--- src/rtl/ws2812_pkg.sv ---
// ws2812_pkg: shared FSM state type, default 25 MHz timings and counter sizing for ws2812_multi_tx.
`default_nettype none

package ws2812_pkg;

    typedef enum logic [1:0] {
        IDLE  = 2'd0,
        HIGH  = 2'd1,
        LOW   = 2'd2,
        LATCH = 2'd3
    } state_t;

    localparam int DEF_T0H    = 10;
    localparam int DEF_T1H    = 20;
    localparam int DEF_TBIT   = 31;
    localparam int DEF_TRESET = 1250;

    // One counter serves both bit timing and the latch gap, so size it for the larger.
    function automatic int cnt_width(input int tbit, input int treset);
        int longest;
        longest = (tbit > treset) ? tbit : treset;
        return $clog2(longest + 1);
    endfunction

endpackage

`default_nettype wire

--- src/rtl/ws2812_chan.sv ---
// ws2812_chan: one WS2812 string - word FIFO plus bit-timing FSM; dout is uninverted.
`default_nettype none

module ws2812_chan
    import ws2812_pkg::*;
#(
    parameter int BITS   = 24,
    parameter int DEPTH  = 8,
    parameter int T0H    = DEF_T0H,
    parameter int T1H    = DEF_T1H,
    parameter int TBIT   = DEF_TBIT,
    parameter int TRESET = DEF_TRESET
) (
    input  logic        clk,
    input  logic        reset,
    input  logic [31:0] din,
    input  logic        push,
    output logic        full,
    output logic        empty,
    output logic        busy,
    output logic        ovf,
    output logic        dout
);

    localparam int AW = $clog2(DEPTH);
    localparam int CW = cnt_width(TBIT, TRESET);
    localparam int BW = (BITS > 1) ? $clog2(BITS) : 1;

    localparam logic [AW:0]   CNT_FULL  = (AW+1)'(DEPTH);
    localparam logic [CW-1:0] HI0_END   = CW'(T0H - 1);
    localparam logic [CW-1:0] HI1_END   = CW'(T1H - 1);
    localparam logic [CW-1:0] BIT_END   = CW'(TBIT - 1);
    localparam logic [CW-1:0] LATCH_END = CW'(TRESET - 1);
    localparam logic [BW-1:0] BIT_LAST  = BW'(BITS - 1);

    logic [31:0]   mem [DEPTH];
    logic [AW-1:0] wr_ptr;
    logic [AW-1:0] rd_ptr;
    logic [AW:0]   count;
    logic [AW:0]   count_next;
    logic          accept;
    logic          pop;
    logic [31:0]   head;

    state_t        state;
    state_t        state_n;
    logic [CW-1:0] cnt;
    logic [CW-1:0] cnt_n;
    logic [BW-1:0] bitcnt;
    logic [BW-1:0] bitcnt_n;
    logic [31:0]   shreg;
    logic [31:0]   shreg_n;

    // A full FIFO drops the push even when the FSM pops on the same edge.
    assign accept = push && !full;
    assign head   = mem[rd_ptr];

    always_comb begin
        count_next = count;
        case ({accept, pop})
            2'b10:   count_next = count + 1'b1;
            2'b01:   count_next = count - 1'b1;
            default: count_next = count;
        endcase
    end

    always_ff @(posedge clk) begin
        if (accept) begin
            mem[wr_ptr] <= din;
        end
    end

    always_ff @(posedge clk) begin
        if (reset) begin
            wr_ptr <= '0;
            rd_ptr <= '0;
            count  <= '0;
            full   <= 1'b0;
            empty  <= 1'b1;
            ovf    <= 1'b0;
        end else begin
            if (accept) begin
                wr_ptr <= wr_ptr + 1'b1;
            end
            if (pop) begin
                rd_ptr <= rd_ptr + 1'b1;
            end
            count <= count_next;
            full  <= (count_next == CNT_FULL);
            empty <= (count_next == '0);
            if (push && full) begin
                ovf <= 1'b1;
            end
        end
    end

    always_ff @(posedge clk) begin
        if (reset) begin
            state  <= IDLE;
            cnt    <= '0;
            bitcnt <= '0;
            shreg  <= '0;
            dout   <= 1'b0;
            busy   <= 1'b0;
        end else begin
            state  <= state_n;
            cnt    <= cnt_n;
            bitcnt <= bitcnt_n;
            shreg  <= shreg_n;
            // Both lag the state by one clock, which keeps them mutually aligned.
            dout   <= (state == HIGH);
            busy   <= (state != IDLE);
        end
    end

    always_comb begin
        state_n  = state;
        cnt_n    = cnt;
        bitcnt_n = bitcnt;
        shreg_n  = shreg;
        pop      = 1'b0;
        case (state)
            IDLE: begin
                if (!empty) begin
                    pop      = 1'b1;
                    shreg_n  = head;
                    bitcnt_n = BIT_LAST;
                    cnt_n    = '0;
                    state_n  = HIGH;
                end
            end
            HIGH: begin
                cnt_n = cnt + 1'b1;
                if (cnt == (shreg[31] ? HI1_END : HI0_END)) begin
                    state_n = LOW;
                end
            end
            LOW: begin
                if (cnt == BIT_END) begin
                    cnt_n = '0;
                    if (bitcnt != '0) begin
                        shreg_n  = shreg << 1;
                        bitcnt_n = bitcnt - 1'b1;
                        state_n  = HIGH;
                    end else if (!empty) begin
                        // Chain the next queued word with no gap.
                        pop      = 1'b1;
                        shreg_n  = head;
                        bitcnt_n = BIT_LAST;
                        state_n  = HIGH;
                    end else begin
                        state_n = LATCH;
                    end
                end else begin
                    cnt_n = cnt + 1'b1;
                end
            end
            LATCH: begin
                if (cnt == LATCH_END) begin
                    cnt_n   = '0;
                    state_n = IDLE;
                end else begin
                    cnt_n = cnt + 1'b1;
                end
            end
            default: state_n = IDLE;
        endcase
    end

endmodule

`default_nettype wire

--- src/rtl/ws2812_multi_tx.sv ---
// ws2812_multi_tx: CHANNELS independent WS2812 serializers behind one push/ch write port.
`default_nettype none

module ws2812_multi_tx
    import ws2812_pkg::*;
#(
    parameter int CHANNELS = 4,
    parameter int BITS     = 24,
    parameter int DEPTH    = 8,
    parameter int T0H      = DEF_T0H,
    parameter int T1H      = DEF_T1H,
    parameter int TBIT     = DEF_TBIT,
    parameter int TRESET   = DEF_TRESET,
    parameter int INVERT   = 0
) (
    input  logic                                                clk,
    input  logic                                                reset,
    input  logic [31:0]                                         din,
    input  logic [((CHANNELS > 1) ? $clog2(CHANNELS) : 1)-1:0] ch,
    input  logic                                                push,
    output logic [CHANNELS-1:0]                                 full,
    output logic [CHANNELS-1:0]                                 empty,
    output logic [CHANNELS-1:0]                                 busy,
    output logic [CHANNELS-1:0]                                 ovf,
    output logic [CHANNELS-1:0]                                 dout
);

    localparam int   CHW = (CHANNELS > 1) ? $clog2(CHANNELS) : 1;
    localparam logic INV = (INVERT != 0);

    for (genvar i = 0; i < CHANNELS; i++) begin : g_chan
        logic push_sel;
        logic raw_dout;

        // ch values at or beyond CHANNELS match no instance and are ignored.
        assign push_sel = push && (ch == CHW'(i));

        ws2812_chan #(
            .BITS   (BITS),
            .DEPTH  (DEPTH),
            .T0H    (T0H),
            .T1H    (T1H),
            .TBIT   (TBIT),
            .TRESET (TRESET)
        ) u_chan (
            .clk   (clk),
            .reset (reset),
            .din   (din),
            .push  (push_sel),
            .full  (full[i]),
            .empty (empty[i]),
            .busy  (busy[i]),
            .ovf   (ovf[i]),
            .dout  (raw_dout)
        );

        assign dout[i] = raw_dout ^ INV;
    end

endmodule

`default_nettype wire

--- config.mk ---
export PLATFORM = ihp-sg13g2
export DESIGN_NAME = ws2812_multi_tx
export DESIGN_NICKNAME = d
export VERILOG_FILES = /design/src/rtl/ws2812_pkg.sv /design/src/rtl/ws2812_chan.sv /design/src/rtl/ws2812_multi_tx.sv
export SDC_FILE = /design/constraint.sdc
export NUM_CORES = 1
export LEC_CHECK = 0
export ABC_AREA = 1
export BUFFER_PORTS_ARGS = -buffer_cell sg13g2_buf_2
export CORE_UTILIZATION = 35
export CTS_BUF_LIST = sg13g2_buf_8
export CTS_CLUSTER_DIAMETER = 40
export DETAILED_ROUTE_END_ITERATION = 6
export SETUP_SLACK_MARGIN = 0.02
export SKIP_LAST_GASP = 1
export SLEW_MARGIN = 40
export SYNTH_ARGS = -nofsm -noshare
export SYNTH_HDL_FRONTEND = slang
export SYNTH_SLANG_ARGS = --single-unit
--- constraint.sdc ---
create_clock -name clk -period 3.95 [get_ports clk]
set_input_delay 0.395 -clock clk [delete_from_list [all_inputs] [get_ports clk]]
set_output_delay 0.395 -clock clk [all_outputs]
set_load 0.03 [all_outputs]
==> metrics.cfg, run 1 <==
[outcome]
status=finished with violations
failed_checks=fanout limit

[setup_path]
crit_fanout=8
critPathKind=in2reg
crit_family=buffers and inverters
startpoint=ch[1]
cp_slowest_cell=dlygate4sd3_1
crit_top_cell=buf_1
worstPathRequired_ps=4320
startpoint_type=primary input
cpPeakStageDelay_ps=360
crit_path_end_kind=register
path_buf_inv=8
cp_cell_sequence=dlygate4sd3_1, buf_2, inv_1, nand3_1, nor2_2, inv_2, nor2b_1, nand2_1, nor2_1, buf_1, buf_1, buf_1, buf_1, nor2_1, a21oi_1
r2r_start=g_chan[1].u_chan.cnt[2]
worstPathArrival_ps=2840

[clock_network]
cts_made_buffers=332
clkTransAtPathRegs_ps=30
cts_buffer_depth=4
h-tree-depth=6
cts_tree=built
clock_latency_ps=500
root_buffer=buf_8
cts.sinks=1296

[synthesis]
syn_area_um2=113200
synth_area_per_cell_um2=15.73
seq_area_frac_synth_pct=56.08
synth.distinct_cells=33
syn_inst=7197
yosysTopAreaCell=dfrbpq_1
ys.flop_type=dfrbpq_1
yosysWarnings=1
ys_seq_elements=1296
netlist.area_leader.share_pct=56.08
synth_area_leaders=dfrbpq_1, o21ai_1, a21oi_1

[route]
drt_wl_total_um=232600
wl_metal3_um=104800
route.detailed.drc=0
first_iter_violations=2612
metal2Wirelength_um=121200
dr.pass1.iters=5
num_vias=52626
metal4_length_um=6556
ant_nets=0
via_per_inst=5.716
wl_per_cell_um=25.26

[pwr]
ir_drop_mv=8.828
power.density_nw_per_um2=292.5
p_leak_nw=12400

[final_layout]
area_delta_synth_final_pct=17.72
layout.nets=9073
n_antenna_cell=0
drive_gt1_share_pct=6.213
ff_latch_area_um2=63490
multiInputGateArea_um2=41240
nFillCells=19927
final_cell_area_um2=133300
finalNonFillerCells=9207

[sta]
setup_viol=0
slew_viol_final=0
worstMarginPinSlew_ps=594.0
hold_violations=0
rsz0062_at_grt=false
relSlewSlack_pct=76.31
period_share_pct=62.51
tns_ps=0
clock.fmax_mhz=405.0
period_minus_slack_ps=2469
clock_skew_ps=16.51
drv_fanout=1

[worst_hold_path]
min_path_type=in2reg
hold_start=push

[global_routing]
grt_usage_pct=8.047
grt_remaining_overflow=0
grt_pass1_wl_um=359200
grt_antenna_before_repair=1
grt_pass1_vias=52892
grt_max_degree=17

[placement]
hpwl_um=174200
numPortBuffers=56
post-place-cells=8698
dpl_cell_area_um2=123300
gp_congestion=0.4453

[die]
initial_utilization_pct=35.13
die_h_um=603.7
io_pins=57
taps=0
core_area_um2=322200
die_x_um=603.7
num_rows=150
dieArea_um2=364500

[run]
maxCapViolCount=0

## timing repair
item                       CTS  global route
setup endpoints to repair    0             0
gates resized for setup      0             0
hold buffers                 1             3
setup buffers                0             0
hold endpoints to repair     1             3
## sequential cells by signal, indices dropped and copies added (netlist names), named ones only
register and count:
g_chan.u_chan.shreg 128, g_chan.u_chan.mem 1024, g_chan.u_chan.state 8, g_chan.u_chan.rd_ptr 12
g_chan.u_chan.cnt 44, g_chan.u_chan.empty 4, g_chan.u_chan.full 4, g_chan.u_chan.count 16
g_chan.u_chan.bitcnt 20, g_chan.u_chan.busy 4, g_chan.u_chan.dout 4, g_chan.u_chan.wr_ptr 12
g_chan.u_chan.ovf 4
## worst reg2reg max path, stage by stage, from the launching register on
cell and delay [ps]:
dfrbpq_1 220, nand2_1 140, nor3_1 160, nand2_2 140, nand2_2 150, inv_1 70, a21oi_1 410, inv_1 320
buf_1 200, buf_1 180, buf_1 150, a21oi_1 100, a21oi_1 70
## path summary, 6_finish.rpt
check | depth (start not counted) | end | slack (ps)
hold / removal | 3 | g_chan[2].u_chan.ovf | 160
hold reg to reg | 1 | register | 280
setup / recovery | 15 | g_chan[1].u_chan.mem[7][8] | 1480
setup reg to reg | 12 | g_chan[1].u_chan.shreg[17] | 1510
## kinds of logic after synthesis
logic type             after synthesis  synth area share [%]
AND/OR/NAND/NOR                   2310                 16.58
flip-flops                        1296                 56.08
XOR/XNOR                            16                0.2051
AO/OA/AOI/OAI                     2423                 19.64
buffers and inverters             1151                 7.492
other                                1              0.006410
## area by class of cell
cell class | count | area share, %
clock buffer | 377 | 6.672
multi-input combinational | 4749 | 30.94
inverter | 459 | 1.905
sequential | 1296 | 47.64
clock inverter | 128 | 0.7597
tie | 1296 | 7.057
timing repair buffer | 902 | 5.028
## report_power, final
group / internal, W / total (W) / switching [W]
clock: 0.00720 / 0.0115 / 0.00429
combinational: 0.00216 / 0.00631 / 0.00415
sequential: 0.0204 / 0.0212 / 0.000735
## per-layer routing
layer   up-vias  share of wire (%)  global-route usage (%)
Metal1    27551                  -                       -
Metal2    24051                 52                   19.11
Metal3     1014                 45                   13.39
Metal4       10                2.8                  0.1457
Metal5        -              0.011                       0
## per-stage QoR
stage / utilization [%] / power (W) / worst slack [ps] / hold WS, ps
final: 41.36 / 0.03898 / 1481 / 162.0
after global routing: 41.36 / 0.04058 / 1317 / 14.70
after CTS: 41.34 / 0.03899 / 1472 / 1.093
after detailed placement: 38.27 / 0.02756 / 1406 / 278.4
after global placement: 38.27 / 0.02739 / 1451 / 273.2
after floorplan: - / 0.02575 / 2457 / 257.2
## Yosys cell counts, drive strengths merged (3+ instances only)
cell    number
nor3        78
nor2       251
nand2     1086
o21ai     1479
a21o         6
a22oi        6
nor2b       18
nand2b     521
a21oi      894
nand4       25
xnor2       13
nand3      311
buf        692
inv        459
a221oi      38
nor4        12
xor2         3
dfrbpq    1296
and3         3
and2         3
## placed cells by master (no fill, tap or decap), drive strengths merged, types with 6 or more instances in the layout
cell type	count
o21ai	1479
dfrbpq	1296
tiehi	1296
buf	1275
nand2	1086
a21oi	894
inv	587
nand2b	521
nand3	311
nor2	251
nor3	78
a221oi	38
nand4	25
nor2b	18
xnor2	13
nor4	12
a21o	6
a22oi	6
Power figures use the tool's default switching activity.
==> run 2: changes to the inputs <==
==> constraint.sdc (replaced) <==
create_clock -name clk -period 2 [get_ports clk]
set_input_delay 0.2 -clock clk [delete_from_list [all_inputs] [get_ports clk]]
set_output_delay 0.2 -clock clk [all_outputs]
set_load 0.03 [all_outputs]
==> run 2 against run 1 <==
Compared with the run above:
- the flow still finishes with violations (fanout limit)
- wire length increased by 2.6%
- largest power group unchanged
- critical path type unchanged
- register-to-register slack got worse by 1300 ps
- setup slack got worse by 1300 ps
- first-iteration DRC count increased by 13%
- combinational power increased by 110%
- final area increased by 2.4%
- highest routed layer unchanged
- hold slack got worse by 39 ps
- via count increased by 1.7%
==> metrics.cfg, run 2 (synthesis results as in run 1) <==
[clock_network]
cts_hold_buf=8
root_buffer=buf_8
cts_buffer_depth=4
ctsResizeCount=0
cts_made_buffers=330
cts_setup_buffers=0
cts_tree=built
cts.sinks=1296
clock_latency_ps=510
clkTransAtPathRegs_ps=30
h-tree-depth=6

[sta]
slew_viol_final=0
rsz0062_at_grt=false
tns_ps=0
fin_ws_ps=150.7
period_share_pct=92.46
worstMarginPinSlew_ps=662.2
hold_violations=0
period_minus_slack_ps=1849
clock_skew_ps=28.34
drv_fanout=2
clock.fmax_mhz=540.8
setup_viol=0
relSlewSlack_pct=73.59

[final_layout]
final_cell_mix=o21ai_1, dfrbpq_1, tiehi
final_util_pct=42.34
area_delta_synth_final_pct=20.52
drive_gt1_share_pct=8.834
largestRegisters=g_chan.u_chan.mem x1024, g_chan.u_chan.shreg x128, g_chan.u_chan.cnt x44
largest_reg_flops=1024
layout.nets=9263
top_register=g_chan.u_chan.mem
layout_commonest_cell=o21ai_1
nFillCells=19684

[die]
die_h_um=603.7
core_area_um2=322200
initial_utilization_pct=35.13
die_x_um=603.7
dieArea_um2=364500
num_rows=150
taps=0
io_pins=57

[outcome]
failed_checks=fanout limit
status=finished with violations

[pwr]
power.density_nw_per_um2=568.4
p_leak_nw=12270
ir_drop_mv=31.20

[setup_path]
critPathKind=in2reg
critPathCapture=g_chan[0].u_chan.mem[2][15]
worstPathRequired_ps=2350
crit_path_end_kind=register
r2r_start=g_chan[1].u_chan.bitcnt[0]
r2r_end=g_chan[1].u_chan.full
startpoint=ch[0]
reg2reg_slack_ps=200
startpoint_type=primary input
worstPathArrival_ps=2200
r2r_cells=12
crit_fanout=8

[run]
maxCapViolCount=0

[placement]
gp_congestion=0.4457
numPortBuffers=56
preCtsSetupSlack_ps=62.28
hpwl_um=177500

[worst_hold_path]
min_path_type=in2reg

[route]
ant_nets=0
route.detailed.drc=0
drt_wl_total_um=238600
first_iter_violations=2954
dr.pass1.iters=5
num_vias=53522
wl_per_cell_um=25.39
via_per_inst=5.696

[global_routing]
grt_remaining_overflow=0
grt_usage_pct=8.265
grt_antenna_before_repair=2
grt_pass1_vias=53769
grt_max_degree=17
grt_pass1_wl_um=366400

-- run 2: per-layer routing --
| metal | wire length (um) | track usage [%] | up-vias |
|---|---|---|---|
| Metal1 | - | - | 27972 |
| Metal2 | 124500 | 19.77 | 24322 |
| Metal3 | 105400 | 13.54 | 1219 |
| Metal4 | 8583 | 0.2701 | 9 |
| Metal5 | 83 | 0 | - |
-- run 2: area by class of cell --
| type | instances | area, um2 | area share (%) |
|---|---|---|---|
| Antenna cell | 2 | 10.89 | 0.007979 |
| Clock buffer | 380 | 8963 | 6.569 |
| Multi-Input combinational cell | 4749 | 41240 | 30.22 |
| Sequential cell | 1296 | 63490 | 46.53 |
| Inverter | 459 | 2538 | 1.860 |
| Tie cell | 1296 | 9406 | 6.894 |
| Timing Repair Buffer | 1094 | 9850 | 7.219 |
| Clock inverter | 121 | 950.7 | 0.6968 |
-- run 2: how the worst min path moves through the flow --
stage	start	to	slack (ps)	cells after the start
final	din[2]	g_chan[0].u_chan.mem[5][2]	120	3
after global routing	din[2]	g_chan[0].u_chan.mem[1][2]	8	3
after floorplan	g_chan[2].u_chan.rd_ptr[2]	register	260	1
after detailed placement	g_chan[3].u_chan.mem[1][18]	g_chan[3].u_chan.mem[1][18]	280	2
after global placement	g_chan[2].u_chan.rd_ptr[2]	g_chan[2].u_chan.rd_ptr[2]	270	1
after CTS	din[18]	g_chan[1].u_chan.mem[4][18]	10	3
-- run 2: worst max-delay path: stages --
cell	delay [ps]
dlygate4sd3_1	370
buf_2	100
inv_1	60
and3_1	140
nor2b_1	310
inv_1	130
nor2_1	180
nand3_1	280
buf_4	170
buf_1	140
o21ai_1	120
-- run 2: stage by stage --
stage               hold slack, ps  instances  cell area [um2]  power (W)
floorplan                    257.2       8492           122600    0.05085
global placement             272.7       8882           126300    0.05449
detailed placement           277.8       8883           126300    0.05486
CTS                          9.564       9392           136400    0.07752
global route                 8.016       9395           136400    0.08069
finish                       122.9       9397           136400    0.07755
-- run 2: power breakdown --
group	internal, W	total, W	switching (W)
clock	0.0143	0.0228	0.00846
sequential	0.0404	0.0418	0.00146
combinational	0.00459	0.0130	0.00838
total	0.0592	0.0776	0.0183
==> run 3: changes to the inputs <==
--- a/config.mk
+++ b/config.mk
@@ -6,7 +6,7 @@
 export NUM_CORES = 1
 export LEC_CHECK = 0
 export ABC_AREA = 1
-export BUFFER_PORTS_ARGS = -buffer_cell sg13g2_buf_2
+export BUFFER_PORTS_ARGS = -buffer_cell sg13g2_buf_1
 export CORE_UTILIZATION = 35
 export CTS_BUF_LIST = sg13g2_buf_8
 export CTS_CLUSTER_DIAMETER = 40
==> run 3 against run 2 <==
Compared with the run above:
- the flow still finishes with violations (fanout limit)
- wire length up 0.12%
- critical path depth up 2
- via count about the same
- first-iteration DRC count down 8.9%
- sequential cell count unchanged
- clock power down 2%
- total power down 0.66%
- sequential share of layout area up 0.33 points
- non-clock buffer count down 20
- fmax up 1.4%
- sequential power about the same
- cell count down 0.30%
- largest power group unchanged
- highest routed layer unchanged
==> metrics.cfg, run 3 (synthesis results as in run 1) <==
[outcome]
status=finished with violations
failed_checks=fanout limit

[run]
maxCapViolCount=0

[global_routing]
grt_max_degree=17
grt_pass1_vias=53246
grt_pass1_wl_um=365000
grt_usage_pct=8.239
grt_remaining_overflow=0
grt_antenna_before_repair=4

[die]
taps=0
die_x_um=603.7
core_area_um2=322200
num_rows=150
io_pins=57
dieArea_um2=364500
initial_utilization_pct=35.13
die_h_um=603.7

[clock_network]
cts_buffer_depth=4
clock_latency_ps=500
clkTransAtPathRegs_ps=30
root_buffer=buf_8
cts.sinks=1296
h-tree-depth=6
cts_tree=built
cts_made_buffers=327

[route]
route.detailed.drc=0
ant_nets=0
dr.pass1.iters=5
wl_per_cell_um=25.50
first_iter_violations=2692
num_vias=53563
via_per_inst=5.717
drt_wl_total_um=238900

[sta]
drv_fanout=2
setup_viol=0
rsz0062_at_grt=false
worst_hold_slack_ps=132.1
worstMarginPinSlew_ps=672.7
slew_viol_final=0
period_minus_slack_ps=1824
period_share_pct=91.21
tns_ps=0
clock_skew_ps=24.72
hold_violations=0
relSlewSlack_pct=73.17
clock.fmax_mhz=548.2

[pwr]
finalPower_w=0.07705
ir_drop_mv=17.64
power.share.switching_pct=23.56
p_leak_nw=12300
seqPwrFrac_pct=54.2
p_int_w=0.05888
p_sw_w=0.01815
pwr-share-clk_pct=29.1
power.density_nw_per_um2=568.7
combPwrFrac_pct=16.7

[setup_path]
worstPathRequired_ps=2330
crit_fanout=8
worstPathArrival_ps=2150
startpoint_type=primary input
reg2reg_slack_ps=300
crit_path_end_kind=register
critPathKind=in2reg

[final_layout]
area_delta_synth_final_pct=19.67
drive_gt1_share_pct=8.049
largestRegisters=g_chan.u_chan.mem x1024, g_chan.u_chan.shreg x128, g_chan.u_chan.cnt x44
final_cell_mix=o21ai_1, dfrbpq_1, tiehi
layout.nets=9240
nFillCells=19767
layout_commonest_cell=o21ai_1
top_register=g_chan.u_chan.mem
largest_reg_flops=1024

[placement]
numPortBuffers=56
gp_congestion=0.4462
hpwl_um=176900

[worst_hold_path]
min_path_type=in2reg

==> run 3: final cells by class <==
cell class                 instances  area [um2]  share of cell area [%]
sequential                      1296       63490                   46.86
timing repair buffer            1074        9088                   6.708
multi-input combinational       4749       41240                   30.44
clock buffer                     373        8798                   6.494
inverter                         459        2538                   1.874
clock inverter                   121       919.9                  0.6790
antenna                            1       5.443                0.004018
tie                             1296        9406                   6.943
==> run 3: critical path: stages <==
cell and delay, ps:
dlygate4sd3_1 360, buf_1 110, inv_1 50, and3_1 150
nor2b_1 190, nand2_1 80, inv_1 130, nand2_1 100
inv_1 70, nand2_1 310, buf_8 180, buf_4 100
o21ai_1 120
==> run 3: timing repair <==
action | CTS | global route
resized for setup | 0 | 1
setup buffers | 0 | 0
setup endpoints to repair | 0 | 1
hold endpoints to repair | 24 | 1
hold buffers | 11 | 1
==> run 3: final timing paths <==
check	startpoint	to	depth (start not counted)
worst max-delay path	ch[1]	g_chan[0].u_chan.mem[3][15]	13
worst min-delay path	din[10]	g_chan[0].u_chan.mem[1][10]	3
worst max register to register	g_chan[0].u_chan.bitcnt[0]	g_chan[0].u_chan.shreg[31]	9
worst min register to register	g_chan[2].u_chan.mem[0][19]	g_chan[2].u_chan.mem[0][19]	2
==> run 3: through the flow <==
stage               instance area (um2)  std cells  utilization, %  setup slack [ps]
floorplan                        122600       8492               -             617.3
global placement                 125500       8857           38.95             77.83
detailed placement               125600       8862           38.97             19.91
CTS                              135500       9367           42.04             240.0
global route                     135500       9368           42.04             101.5
finish                           135500       9369           42.04             175.7
==> run 3: power groups by stage <==
stage | logic, W | registers, W | clock network (W)
after floorplan | 0.00938 | 0.0415 | 0
after global placement | 0.0124 | 0.0420 | 0
after detailed placement | 0.0127 | 0.0421 | 0
after CTS | 0.0128 | 0.0418 | 0.0225
after global routing | 0.0144 | 0.0421 | 0.0237
final | 0.0129 | 0.0418 | 0.0224
==> run 3: layer usage <==
| layer | up-vias | GRT usage, % | wire length [um] |
|---|---|---|---|
| Metal2 | 24575 | 19.78 | 125400 |
| Metal1 | 27928 | - | - |
| Metal3 | 1058 | 13.50 | 106300 |
| Metal5 | - | 0 | 14 |
| Metal4 | 2 | 0.1950 | 7184 |
